<file path="src/rtl/uart_frame_rx.sv">
// uart_frame_rx: 8N1 receiver feeding a header/payload/checksum frame parser.
// Ports: clk50, rst (async, high), rx (serial in), clr (sync clear);
//   data (last good frame, channel k at [k*CH_W +: CH_W]), valid/err
//   one-cycle pulses, err_code (01 sum, 10 framing, 11 timeout), frame_cnt.
module uart_frame_rx #(
  parameter int          CLK_HZ  = 50_000_000,
  parameter int          BAUD    = 115_200,
  parameter int          NCH     = 3,
  parameter int          CH_W    = 32,
  parameter logic [7:0]  HDR     = 8'hA5,
  parameter int          TO_BITS = 20
) (
  input  logic                clk50,
  input  logic                rst,
  input  logic                rx,
  input  logic                clr,
  output logic [NCH*CH_W-1:0] data,
  output logic                valid,
  output logic                err,
  output logic [1:0]          err_code,
  output logic [15:0]         frame_cnt
);

  localparam int DIV = CLK_HZ / BAUD;
  localparam int NB  = NCH * CH_W / 8;
  localparam int TO  = TO_BITS * DIV;
  localparam int CW  = $clog2(DIV + 1);
  localparam int TW  = $clog2(TO + 1);
  localparam int IW  = $clog2(NB + 1);

  localparam logic [CW-1:0] HALF_M1  = CW'(DIV / 2 - 1);
  localparam logic [CW-1:0] FULL_M1  = CW'(DIV - 1);
  localparam logic [TW-1:0] TO_M1    = TW'(TO - 1);
  localparam logic [IW-1:0] IDX_LAST = IW'(NB - 1);

  typedef enum logic [1:0] {R_IDLE, R_START, R_DATA, R_STOP} rx_st_t;
  typedef enum logic [1:0] {P_HDR, P_DATA, P_SUM} p_st_t;

  // synchronizer and edge detect
  logic r_sync1, r_sync2, r_prev;
  logic [1:0] r_fill;
  logic w_fall;

  // r_prev only follows the line once the synchronizer holds real samples,
  // so a line held low out of reset never looks like a falling edge.
  always_ff @(posedge clk50 or posedge rst) begin
    if (rst) begin
      r_sync1 <= 1'b1;
      r_sync2 <= 1'b1;
      r_prev  <= 1'b0;
      r_fill  <= 2'b00;
    end else begin
      r_sync1 <= rx;
      r_sync2 <= r_sync1;
      r_fill  <= {r_fill[0], 1'b1};
      r_prev  <= r_sync2 & r_fill[1];
    end
  end

  assign w_fall = r_prev & ~r_sync2;

  // byte receiver
  rx_st_t r_rs, w_rs_nx;
  logic [CW-1:0] r_cnt;
  logic [2:0]    r_bit;
  logic [7:0]    r_sh;
  logic w_tick_h, w_tick, w_stb, w_ferr;

  assign w_tick_h = (r_cnt == HALF_M1);
  assign w_tick   = (r_cnt == FULL_M1);

  always_comb begin
    w_rs_nx = r_rs;
    w_stb   = 1'b0;
    w_ferr  = 1'b0;
    unique case (r_rs)
      R_IDLE:  if (w_fall) w_rs_nx = R_START;
      R_START: if (w_tick_h) w_rs_nx = r_sync2 ? R_IDLE : R_DATA;
      R_DATA:  if (w_tick && r_bit == 3'd7) w_rs_nx = R_STOP;
      R_STOP: begin
        if (w_tick) begin
          w_rs_nx = R_IDLE;
          w_stb   = r_sync2;
          w_ferr  = ~r_sync2;
        end
      end
      default: w_rs_nx = R_IDLE;
    endcase
    if (clr) begin
      w_rs_nx = R_IDLE;
      w_stb   = 1'b0;
      w_ferr  = 1'b0;
    end
  end

  always_ff @(posedge clk50 or posedge rst) begin
    if (rst) r_rs <= R_IDLE;
    else     r_rs <= w_rs_nx;
  end

  always_ff @(posedge clk50 or posedge rst) begin
    if (rst) begin
      r_cnt <= '0;
      r_bit <= '0;
      r_sh  <= '0;
    end else begin
      if (w_rs_nx != r_rs || r_rs == R_IDLE || (r_rs == R_DATA && w_tick))
        r_cnt <= '0;
      else
        r_cnt <= r_cnt + CW'(1);
      if (r_rs == R_START) begin
        r_bit <= '0;
      end else if (r_rs == R_DATA && w_tick) begin
        r_bit <= r_bit + 3'd1;
        r_sh  <= {r_sync2, r_sh[7:1]};
      end
    end
  end

  // frame parser
  p_st_t r_ps, w_ps_nx;
  logic [IW-1:0]       r_idx;
  logic [7:0]          r_sum;
  logic [TW-1:0]       r_to;
  logic [NCH*CH_W-1:0] r_shadow, r_data;
  logic [15:0]         r_fcnt;
  logic [1:0]          r_code;
  logic r_valid, r_err;
  logic w_to, w_good, w_bad, w_tmo;

  assign w_to  = (r_ps != P_HDR) && (r_to == TO_M1);
  // a strobe in the same cycle as the timeout wins
  assign w_tmo = w_to & ~w_stb & ~w_ferr & ~clr;

  always_comb begin
    w_ps_nx = r_ps;
    w_good  = 1'b0;
    w_bad   = 1'b0;
    if (w_ferr) begin
      w_ps_nx = P_HDR;
    end else if (w_stb) begin
      unique case (r_ps)
        P_HDR:  if (r_sh == HDR) w_ps_nx = P_DATA;
        P_DATA: if (r_idx == IDX_LAST) w_ps_nx = P_SUM;
        P_SUM: begin
          w_ps_nx = P_HDR;
          w_good  = (r_sh == r_sum);
          w_bad   = (r_sh != r_sum);
        end
        default: w_ps_nx = P_HDR;
      endcase
    end else if (w_to) begin
      w_ps_nx = P_HDR;
    end
    if (clr) begin
      w_ps_nx = P_HDR;
      w_good  = 1'b0;
      w_bad   = 1'b0;
    end
  end

  always_ff @(posedge clk50 or posedge rst) begin
    if (rst) r_ps <= P_HDR;
    else     r_ps <= w_ps_nx;
  end

  always_ff @(posedge clk50 or posedge rst) begin
    if (rst) begin
      r_idx    <= '0;
      r_sum    <= '0;
      r_to     <= '0;
      r_shadow <= '0;
      r_data   <= '0;
      r_fcnt   <= '0;
      r_code   <= 2'b00;
      r_valid  <= 1'b0;
      r_err    <= 1'b0;
    end else if (clr) begin
      r_idx   <= '0;
      r_sum   <= '0;
      r_to    <= '0;
      r_data  <= '0;
      r_fcnt  <= '0;
      r_code  <= 2'b00;
      r_valid <= 1'b0;
      r_err   <= 1'b0;
    end else begin
      r_valid <= w_good;
      r_err   <= w_ferr | w_bad | w_tmo;
      if (w_ferr)     r_code <= 2'b10;
      else if (w_bad) r_code <= 2'b01;
      else if (w_tmo) r_code <= 2'b11;
      if (w_good) begin
        r_data <= r_shadow;
        r_fcnt <= r_fcnt + 16'd1;
      end
      if (w_stb && r_ps == P_HDR) begin
        r_idx <= '0;
        r_sum <= '0;
      end
      if (w_stb && r_ps == P_DATA) begin
        r_shadow[{r_idx, 3'b000} +: 8] <= r_sh;
        r_sum <= r_sum + r_sh;
        r_idx <= r_idx + IW'(1);
      end
      if (w_stb || w_ps_nx == P_HDR) r_to <= '0;
      else                           r_to <= r_to + TW'(1);
    end
  end

  assign data      = r_data;
  assign valid     = r_valid;
  assign err       = r_err;
  assign err_code  = r_code;
  assign frame_cnt = r_fcnt;

endmodule
</file>
<file path="config.mk">
export PLATFORM = asap7
export DESIGN_NAME = uart_frame_rx
export DESIGN_NICKNAME = d
export VERILOG_FILES = /design/src/rtl/uart_frame_rx.sv
export SDC_FILE = /design/constraint.sdc
export NUM_CORES = 1
export LEC_CHECK = 0
export ABC_AREA = 1
export BUFFER_PORTS_ARGS = -buffer_cell BUFx4_ASAP7_75t_R
export CORE_UTILIZATION = 40
export CORNER = TC
export CTS_CLUSTER_SIZE = 10
export DETAILED_ROUTE_END_ITERATION = 10
export GPL_ROUTABILITY_DRIVEN = 0
export REMOVE_ABC_BUFFERS = 1
export SLEW_MARGIN = 20
export SYNTH_ARGS = -nofsm -noshare
export SYNTH_HDL_FRONTEND = slang
export SYNTH_SLANG_ARGS = --single-unit
</file>
<file path="constraint.sdc">
# times in ps, capacitances in fF
create_clock -name clk50 -period 1150 [get_ports clk50]
set_input_delay 230 -clock clk50 [delete_from_list [all_inputs] [get_ports clk50]]
set_output_delay 230 -clock clk50 [all_outputs]
set_load 2 [all_outputs]
</file>
==> results of run 1 <==
-- power groups by stage --
stage | registers (µW) | logic (µW) | clock network (µW)
2_1_floorplan | 156 | 16.4 | 0
3_3_place_gp | 156 | 19.9 | 0
3_5_place_dp | 156 | 20.0 | 0
4_1_cts | 153 | 20.0 | 290
5_1_grt | 152 | 22.2 | 300
6_report | 153 | 20.4 | 286
-- flip-flops by register name, summed over array words and instances (netlist names) --
register and cells:
err 1, r_shadow 96, r_to 14, r_sync2 1, r_sync1 1, valid 1
r_cnt 9, err_code 2, r_rs 2, r_prev 1, r_bit 3, r_ps 2
data 96, r_idx 4, r_fill 2, frame_cnt 16, r_sh 8, r_sum 8
-- routing by layer --
metal  global-route usage [%]  wire length [µm]  vias up
M1                          -                 -     4890
M6                          0                 0        0
M5                       1.45               100        0
M7                          0                 0        -
M2                       18.6              1610     7444
M3                       16.4              2040      522
M4                       1.46               254      123
-- synth_stat cells, drive strengths merged, types with 25 or more instances --
library cell	count	area share, %
AND3	25	1.0
AO21	43	1.8
BUF	63	3.2
DFFASRHQN	267	48
INV	286	6.0
NAND2	326	14
NAND3	48	3.8
NOR2	86	3.8
OAI21	134	7.4
OR3	36	1.5
XOR2	26	2.0
-- area by class of cell --
type	instances	area [µm²]
clock buffer	32	9.71
fill	2719	275
inverter	286	12.7
multi-input combinational	839	90.0
sequential	267	101
tap	168	4.90
tie	268	11.7
timing repair buffer	129	14.1
-- final timing paths --
kind / cells after the start / to / slack, ps / from
max: 7 / r_shadow[4]$_DFFE_PP0P_ / 625 / clr
min: 1 / r_sync2$_DFF_PP1_ / 47 / r_sync1$_DFF_PP1_
max reg2reg: 10 / data[27]$_DFFE_PP0P_ / 637 / r_sh[2]$_DFFE_PP0P_
min reg2reg: 1 / r_sync2$_DFF_PP1_ / 47 / r_sync1$_DFF_PP1_
max in group asynchronous: 3 / data[58]$_DFFE_PP0P_ / 840 / rst
min in group asynchronous: 2 / r_cnt[2]$_DFF_PP0_ / 152 / rst
-- per-stage QoR --
stage	setup TNS (ps)	utilization (%)	instance area (µm²)	setup slack [ps]	power (µW)
4_1_cts	0	46.8	243	625	462
5_1_grt	0	47.0	244	608	475
3_5_place_dp	0	45.0	234	524	176
3_3_place_gp	0	45.0	234	530	176
6_report	0	47.0	244	625	459
2_1_floorplan	-190	-	216	-94.8	172
-- cells by family (layout without fill, tap and decap cells) --
logic type,after synthesis,after routing,share of synthesized area [%]
compound gates,216,216,11.7
xor+xnor,34,34,2.60
fa+ha+maj,2,2,0.159
buf+inv,349,447,9.21
flops,267,267,48.1
other cells,1,268,0.0208
simple gates,587,587,28.2
-- worst max-delay path: stages --
cell     delay, ps
BUFx4           32
INVx1           61
NAND3x1        100
INVx2           65
NAND2x2         62
NOR2x1          21
AO21x1          27
==> impl_metrics.env, run 1 <==
export IMPL_core_area_um2=519
export IMPL_criticalPathCategory="primary input to flip-flop"
export IMPL_io_buffers=119
export IMPL_start_util_pct=40.6
export IMPL_syn_area_per_cell_um2=0.145
export IMPL_finalCritPeriodShare_pct=45.6
export IMPL_area_growth_pct=16.0
export IMPL_hold_class="flip-flop to flip-flop"
export IMPL_dp_hpwl_um=2790
export IMPL_yosysWarnings=1
export IMPL_layout_commonest_cell="NAND2x1"
export IMPL_slew_viol_final=0
export IMPL_insertion_delay_ps=99
export IMPL_required_ps=1235
export IMPL_clk_pin_slew_ps=11
export IMPL_cp_arrival_ps=610
export IMPL_die_area_um2=622
export IMPL_post_cts_setup_buffers=0
export IMPL_cts_root_buf="BUFx8"
export IMPL_netlist_area_um2=211
export IMPL_worst_path_max_fanout=16
export IMPL_setup_violations=0
export IMPL_start_kind="primary input"
export IMPL_cts_tree="built"
export IMPL_gr_total_overflow=0
export IMPL_vdd_drop_max_uv=992
export IMPL_synth_cell_type_count=43
export IMPL_antenna_left=0
export IMPL_p_int_uw=332
export IMPL_vias=12979
export IMPL_most_common_layout_cells="NAND2x1 (317), INVx1 (277), TIEHIx1 (268), DFFASRHQNx1 (267), OAI21x1 (134)"
export IMPL_cap_violations=0
export IMPL_num_rows=84
export IMPL_die_w_um=24.9
export IMPL_seqPwrFrac_pct=33.3
export IMPL_wl_um=4000
export IMPL_drc_errors=0
export IMPL_async_flop_share_pct=100
export IMPL_nets=1826
export IMPL_htree_levels=1
export IMPL_n_antenna_cell=0
export IMPL_synth_ff_latch_count=267
export IMPL_p_switching_uw=127
export IMPL_grt_pass1_wl_um=6320
export IMPL_first_global_vias=11926
export IMPL_pwr_share_clk_pct=62.3
export IMPL_dr_pass1_iters=4
export IMPL_slew_headroom_pct=19.6
export IMPL_clock_skew_ps=10.9
export IMPL_timing_hold_ws_ps=47.0
export IMPL_fmax_ghz=1.91
export IMPL_synthCells=1456
export IMPL_tightestPinTransition_ps=257
export IMPL_wire_per_inst_um=2.01
export IMPL_final_cells=1989
export IMPL_synth_ff_type="DFFASRHQNx1"
export IMPL_switching_share_pct=27.6
export IMPL_power_density_nw_per_um2=1880
export IMPL_grt_use_total_pct=7.80
export IMPL_status="completed"
export IMPL_seq_area_frac_synth_pct=48.1
export IMPL_combPwrFrac_pct=4.5
export IMPL_placed_cells=1954
export IMPL_cts_sinks=267
export IMPL_viasPerCell=6.53
export IMPL_cts_buffers=30
export IMPL_drive_gt1_share_pct=14.3
export IMPL_die_h_um=24.9
export IMPL_cts_resized=0
export IMPL_critPathCaptureType="flip-flop"
export IMPL_hold_viol_final=0
export IMPL_drt_iter0_drc=258
export IMPL_cts_path_max_buffers=3
export IMPL_p_leak_uw=0.185
export IMPL_grt_max_degree=104
export IMPL_pin_count=120
export IMPL_min_period_ps=525
export IMPL_cts_hold_buffers=0
export IMPL_rsz0062_at_grt="no"
(Power assumes the default switching activity.)
==> run 2: changes to the inputs <==
--- a/config.mk
+++ b/config.mk
@@ -5,7 +5,7 @@
 export SDC_FILE = /design/constraint.sdc
 export NUM_CORES = 1
 export LEC_CHECK = 0
-export ABC_AREA = 1
+export ABC_AREA = 0
 export BUFFER_PORTS_ARGS = -buffer_cell BUFx4_ASAP7_75t_R
 export CORE_UTILIZATION = 40
 export CORNER = TC
==> constraint.sdc (replaced) <==
# times in ps, capacitances in fF
create_clock -name clk50 -period 420 [get_ports clk50]
set_input_delay 84 -clock clk50 [delete_from_list [all_inputs] [get_ports clk50]]
set_output_delay 84 -clock clk50 [all_outputs]
set_load 2 [all_outputs]
==> impl_metrics.env, run 2 <==
export IMPL_status="completed"
export IMPL_first_global_vias=10851
export IMPL_most_common_layout_cells="TIEHIx1 (268), DFFASRHQNx1 (267), INVx1 (160), BUFx4 (119), NAND2x1 (112)"
export IMPL_synthCells=1150
export IMPL_netlist_area_um2=184
export IMPL_antenna_left=0
export IMPL_hold_class="primary input to flip-flop"
export IMPL_setup_tns_ps=0
export IMPL_cts_hold_buffers=1
export IMPL_p_leak_uw=0.176
export IMPL_wl_m2_um=1490
export IMPL_dr_wl_m4_um=264
export IMPL_whs_path_depth=2
export IMPL_critPathLaunch="r_cnt[6]$_DFF_PP0_"
export IMPL_pin_count=120
export IMPL_combPwrFrac_pct=5.9
export IMPL_cp_arrival_ps=476
export IMPL_syn_area_per_cell_um2=0.160
export IMPL_cp_num_buf_inv=2
export IMPL_synth_largest_area_cell="DFFASRHQNx1"
export IMPL_rr_endpoint="r_to[10]$_DFF_PP0_"
export IMPL_p_int_uw=1010
export IMPL_die_area_um2=551
export IMPL_die_h_um=23.5
export IMPL_clk_pin_slew_ps=12
export IMPL_setup_violations=0
export IMPL_dp_hpwl_um=2590
export IMPL_post_cts_setup_buffers=0
export IMPL_vias=12253
export IMPL_p_total_uw=1360
export IMPL_holdPathEnd="r_sync1$_DFF_PP1_"
export IMPL_htree_levels=1
export IMPL_drt_iter0_drc=367
export IMPL_hold_viol_final=0
export IMPL_cts_path_max_buffers=3
export IMPL_synth_most_common_cell="DFFASRHQNx1"
export IMPL_start_util_pct=40.3
export IMPL_wl_m3_um=1890
export IMPL_dr_pass1_iters=4
export IMPL_cts_root_buf="BUFx8"
export IMPL_drc_errors=0
export IMPL_grt_use_total_pct=8.03
export IMPL_gr_total_overflow=0
export IMPL_wire_per_inst_um=2.19
export IMPL_r2r_slack_ps=15
export IMPL_finalCritPeriodShare_pct=96.4
export IMPL_die_w_um=23.5
export IMPL_place_area_um2=213
export IMPL_drive_gt1_share_pct=27.4
export IMPL_synth_area_top_cells="DFFASRHQNx1 (55%), OAI22x1 (7.7%), OA21x2 (5.9%)"
export IMPL_pwr_share_clk_pct=57.0
export IMPL_core_area_um2=457
export IMPL_layout_commonest_cell="TIEHIx1"
export IMPL_synth_ff_type="DFFASRHQNx1"
export IMPL_clock_skew_ps=10.9
export IMPL_synth_ff_latch_count=267
export IMPL_viasPerCell=7.18
export IMPL_cts_tree="built"
export IMPL_io_buffers=119
export IMPL_yosysWarnings=1
export IMPL_setup_slack_ps=15.1
export IMPL_slowest_delay_ps=74
export IMPL_vdd_drop_max_uv=4440
export IMPL_async_flop_share_pct=100
export IMPL_synthTopCellsByCount="DFFASRHQNx1 (267), INVx1 (161), NAND2x1 (112)"
export IMPL_num_rows=79
export IMPL_min_from="rx"
export IMPL_seq_area_frac_synth_pct=54.9
export IMPL_cp_depth=7
export IMPL_tightestPinTransition_ps=150
export IMPL_criticalPathCategory="flip-flop to flip-flop"
export IMPL_cts_buffers=30
export IMPL_crit_top_cell="OR5x1"
export IMPL_rsz0062_at_grt="no"
export IMPL_n_antenna_cell=0
export IMPL_design_area_um2=223
export IMPL_reg2reg_depth=7
export IMPL_grt_pass1_wl_um=5860
export IMPL_synth_cell_type_count=36
export IMPL_switching_share_pct=26.0
export IMPL_min_period_ps=405
export IMPL_crit_family="simple AND/OR/NAND/NOR gates"
export IMPL_cts_resized=0
export IMPL_nets=1554
export IMPL_cap_violations=0
export IMPL_area_growth_pct=20.8
export IMPL_slowest_stage="OR5x1"
export IMPL_r2r_start="r_cnt[6]$_DFF_PP0_"
export IMPL_power_density_nw_per_um2=6110
export IMPL_synth_top_cell_area_share_pct=54.9
export IMPL_wl_um=3730
export IMPL_p_switching_uw=355
export IMPL_required_ps=491
export IMPL_cts_sinks=267
export IMPL_worst_path_max_fanout=15
export IMPL_timing_hold_ws_ps=14.0
export IMPL_grt_max_degree=78
export IMPL_seqPwrFrac_pct=37.1
export IMPL_critPathCaptureType="flip-flop"
export IMPL_fmax_ghz=2.47
export IMPL_slew_viol_final=0
export IMPL_slew_headroom_pct=53.1
export IMPL_start_kind="flip-flop"
export IMPL_dp_slack_ps=22.4
export IMPL_insertion_delay_ps=98
export IMPL_cp_cell_sequence="INVx1 > OR5x1 > OR5x1 > BUFx3 > OR3x1 > AOI21x1 > OA211x2"
## run 2: cell types whose count changed in the layout (fill, tap and decap cells not counted), sizes merged, moves of 48 or more
cell,before,now
NAND2,326,112
INV,286,161
OAI21,134,24
BUF,161,210
OAI22,0,97
OA21,3,107
NAND3,48,0
NOR2,86,22
## run 2: power by group through the flow
stage                     Sequential, µW  Clock, µW  Combinational (µW)
after global routing                 506        814                85.6
after floorplan                      518          0                63.7
after global placement               515          0                78.9
after CTS                            506        786                79.6
after detailed placement             515          0                79.3
final                                506        777                79.9
## run 2: area by class of cell
class                   count  area (µm²)
inverters                 161        7.09
clock buffers              32        9.71
repair buffers            178        18.5
fillers                  2269         234
tie cells                 268        11.7
well taps                 158        4.61
multi-input cells         643        70.1
flip-flops and latches    267         101
## run 2: worst register-to-register path, delay by kind of cell (launching register included)
kind                   cells  stage delay (ps)
flip-flops                 1               58
AND/OR/NAND/NOR            3              167
buffers and inverters      2               53
AO/OA/AOI/OAI              2              100
## run 2: cells by family after synthesis
group	count (synthesis)	share of synthesized area, %
compound gates	303	20.1
flops	267	54.9
xor+xnor	24	2.09
fa+ha+maj	1	0.111
simple gates	315	15.7
buf+inv	239	7.11
other cells	1	0.0237
## run 2: how the worst max path moves through the flow
stage	endpoint	slack [ps]
final	r_to[10]$_DFF_PP0_	15
after global placement	r_to[7]$_DFF_PP0_	29
after CTS	r_to[9]$_DFF_PP0_	15
after global routing	r_to[10]$_DFF_PP0_	0.5
after detailed placement	r_to[10]$_DFF_PP0_	22
after floorplan	r_sync1$_DFF_PP1_	-679
## run 2: metrics by stage
stage	std cells	utilization, %
floorplan	1339	-
global placement	1674	46.6
finish	1707	48.8
detailed placement	1674	46.6
CTS	1707	48.8
global route	1707	48.8
## run 2: metal layers
metal	global-route usage (%)	share of wire, %
M4	1.58	7.1
M7	0	0
M2	19.5	40
M5	1.44	2.3
M3	16.7	51
M6	0	0
==> run 3: changes to the inputs <==
--- a/config.mk
+++ b/config.mk
@@ -7,11 +7,14 @@
 export LEC_CHECK = 0
 export ABC_AREA = 0
 export BUFFER_PORTS_ARGS = -buffer_cell BUFx4_ASAP7_75t_R
-export CORE_UTILIZATION = 40
+export CELL_PAD_IN_SITES_DETAIL_PLACEMENT = 2
+export CELL_PAD_IN_SITES_GLOBAL_PLACEMENT = 2
+export CORE_UTILIZATION = 38
 export CORNER = TC
 export CTS_CLUSTER_SIZE = 10
 export DETAILED_ROUTE_END_ITERATION = 10
 export GPL_ROUTABILITY_DRIVEN = 0
+export PLACE_DENSITY_LB_ADDON = 0.1
 export REMOVE_ABC_BUFFERS = 1
 export SLEW_MARGIN = 20
 export SYNTH_ARGS = -nofsm -noshare
==> impl_metrics.env, run 3 (synthesis results as in run 2) <==
export IMPL_clk_pin_slew_ps=13
export IMPL_finish_utilization_pct=46.4
export IMPL_min_period_ps=398
export IMPL_start_util_pct=38.4
export IMPL_antenna_left=0
export IMPL_cts_tree="built"
export IMPL_cts_sinks=267
export IMPL_cts_root_buf="BUFx8"
export IMPL_slowest_delay_ps=83
export IMPL_place_area_um2=213
export IMPL_tightestPinTransition_ps=148
export IMPL_die_w_um=24.0
export IMPL_dp_hpwl_um=2920
export IMPL_most_common_layout_cells="TIEHIx1 (268), DFFASRHQNx1 (267), INVx1 (160), BUFx4 (119), NAND2x1 (112)"
export IMPL_drc_errors=0
export IMPL_n_antenna_cell=0
export IMPL_start_kind="flip-flop"
export IMPL_setup_violations=0
export IMPL_critPathCaptureType="flip-flop"
export IMPL_cp_arrival_ps=470
export IMPL_vdd_drop_max_uv=4470
export IMPL_p_total_uw=1370
export IMPL_final_cells=1713
export IMPL_finalCritPeriodShare_pct=94.8
export IMPL_wire_per_inst_um=2.45
export IMPL_grt_pass1_wl_um=6580
export IMPL_core_area_um2=481
export IMPL_cap_violations=0
export IMPL_io_buffers=119
export IMPL_criticalPathCategory="flip-flop to flip-flop"
export IMPL_drt_iter0_drc=220
export IMPL_dp_slack_ps=14.9
export IMPL_slew_viol_final=0
export IMPL_hold_class="primary input to flip-flop"
export IMPL_worst_path_max_fanout=15
export IMPL_wl_um=4190
export IMPL_clock_skew_ps=11.6
export IMPL_grt_max_degree=73
export IMPL_pin_count=120
export IMPL_p_leak_uw=0.176
export IMPL_viasPerCell=7.15
export IMPL_power_density_nw_per_um2=6130
export IMPL_gr_total_overflow=0
export IMPL_vias=12250
export IMPL_insertion_delay_ps=99
export IMPL_hold_viol_final=0
export IMPL_htree_levels=1
export IMPL_die_h_um=24.0
export IMPL_fillers=2852
export IMPL_slowest_stage="OR3x1"
export IMPL_slew_headroom_pct=53.9
export IMPL_die_area_um2=578
export IMPL_cts_buffers=30
export IMPL_status="completed"
export IMPL_num_rows=81
export IMPL_fmax_ghz=2.51
export IMPL_design_area_um2=223
export IMPL_dr_pass1_iters=4
export IMPL_cp_cell_sequence="NAND2x1 > OR5x1 > OR5x2 > OR3x1 > AND2x2 > AOI21x1"
export IMPL_placed_cells=1680
export IMPL_area_growth_pct=20.9
export IMPL_cts_path_max_buffers=3
export IMPL_required_ps=492
export IMPL_first_global_vias=11748
export IMPL_layout_commonest_cell="TIEHIx1"
export IMPL_grt_use_total_pct=8.72
export IMPL_rsz0062_at_grt="no"
export IMPL_nets=1556
export IMPL_setup_slack_ps=21.8
export IMPL_drive_gt1_share_pct=27.5
-- run 3: cell types whose count changed in the layout (fill, tap and decap cells not counted), sizes merged --
cell | previous run | this run
BUF | 210 | 212
-- run 3: area by class of cell --
class	instances	area, µm²	share of cell area (%)
Tie cell	268	11.7	5.25
Tap cell	162	4.72	2.12
Timing Repair Buffer	180	18.5	8.30
Multi-Input combinational cell	643	70.1	31.4
Sequential cell	267	101	45.4
Inverter	161	7.09	3.18
Clock buffer	32	9.71	4.35
-- run 3: per-layer routing --
layer / share of wire [%] / up-vias / wire, µm / global-route usage (%)
M1: - / 4384 / - / -
M2: 42 / 7285 / 1760 / 21.5
M3: 50 / 469 / 2100 / 17.9
M4: 5.6 / 112 / 234 / 1.61
M5: 2.4 / 0 / 102 / 1.68
M6: 0 / 0 / 0 / 0
M7: 0 / - / 0 / 0
-- run 3: worst paths after layout --
path,from,to,slack (ps),cells past startpoint
min in group asynchronous,rst,r_to[6]$_DFF_PP0_,14,2
worst max register to register,r_cnt[2]$_DFF_PP0_,r_shadow[77]$_DFFE_PP0P_,22,6
worst min-delay path,rx,r_sync1$_DFF_PP1_,10,2
worst min register to register,r_fill[0]$_DFF_PP0_,r_fill[1]$_DFF_PP0_,43,1
max in group asynchronous,rst,r_shadow[34]$_DFFE_PP0P_,271,3
worst max-delay path,r_cnt[2]$_DFF_PP0_,r_shadow[77]$_DFFE_PP0P_,22,6
-- run 3: power by group --
| part | switching [µW] | internal, µW |
|---|---|---|
| registers | 12.4 | 494 |
| logic | 54.2 | 25.8 |
| clock network | 292 | 487 |
-- run 3: worst max-delay path, delay by kind of cell, from the launching register on --
family / cells / cell delay, ps
simple gates: 5 / 279
flops: 1 / 74
compound gates: 1 / 13
-- run 3: repair_timing --
item                                   CTS  global route
setup endpoints to repair                0            20
hold buffers                             1             0
setup buffers                            0             0
endpoints found under the hold margin    1             0
resized for setup                        0             1
-- run 3: per-stage QoR --
stage	TNS, ps	hold slack (ps)
floorplan	-151552	46.6
global placement	0	46.8
detailed placement	0	47.3
CTS	0	4.43
global route	0	3.33
finish	0	10.3
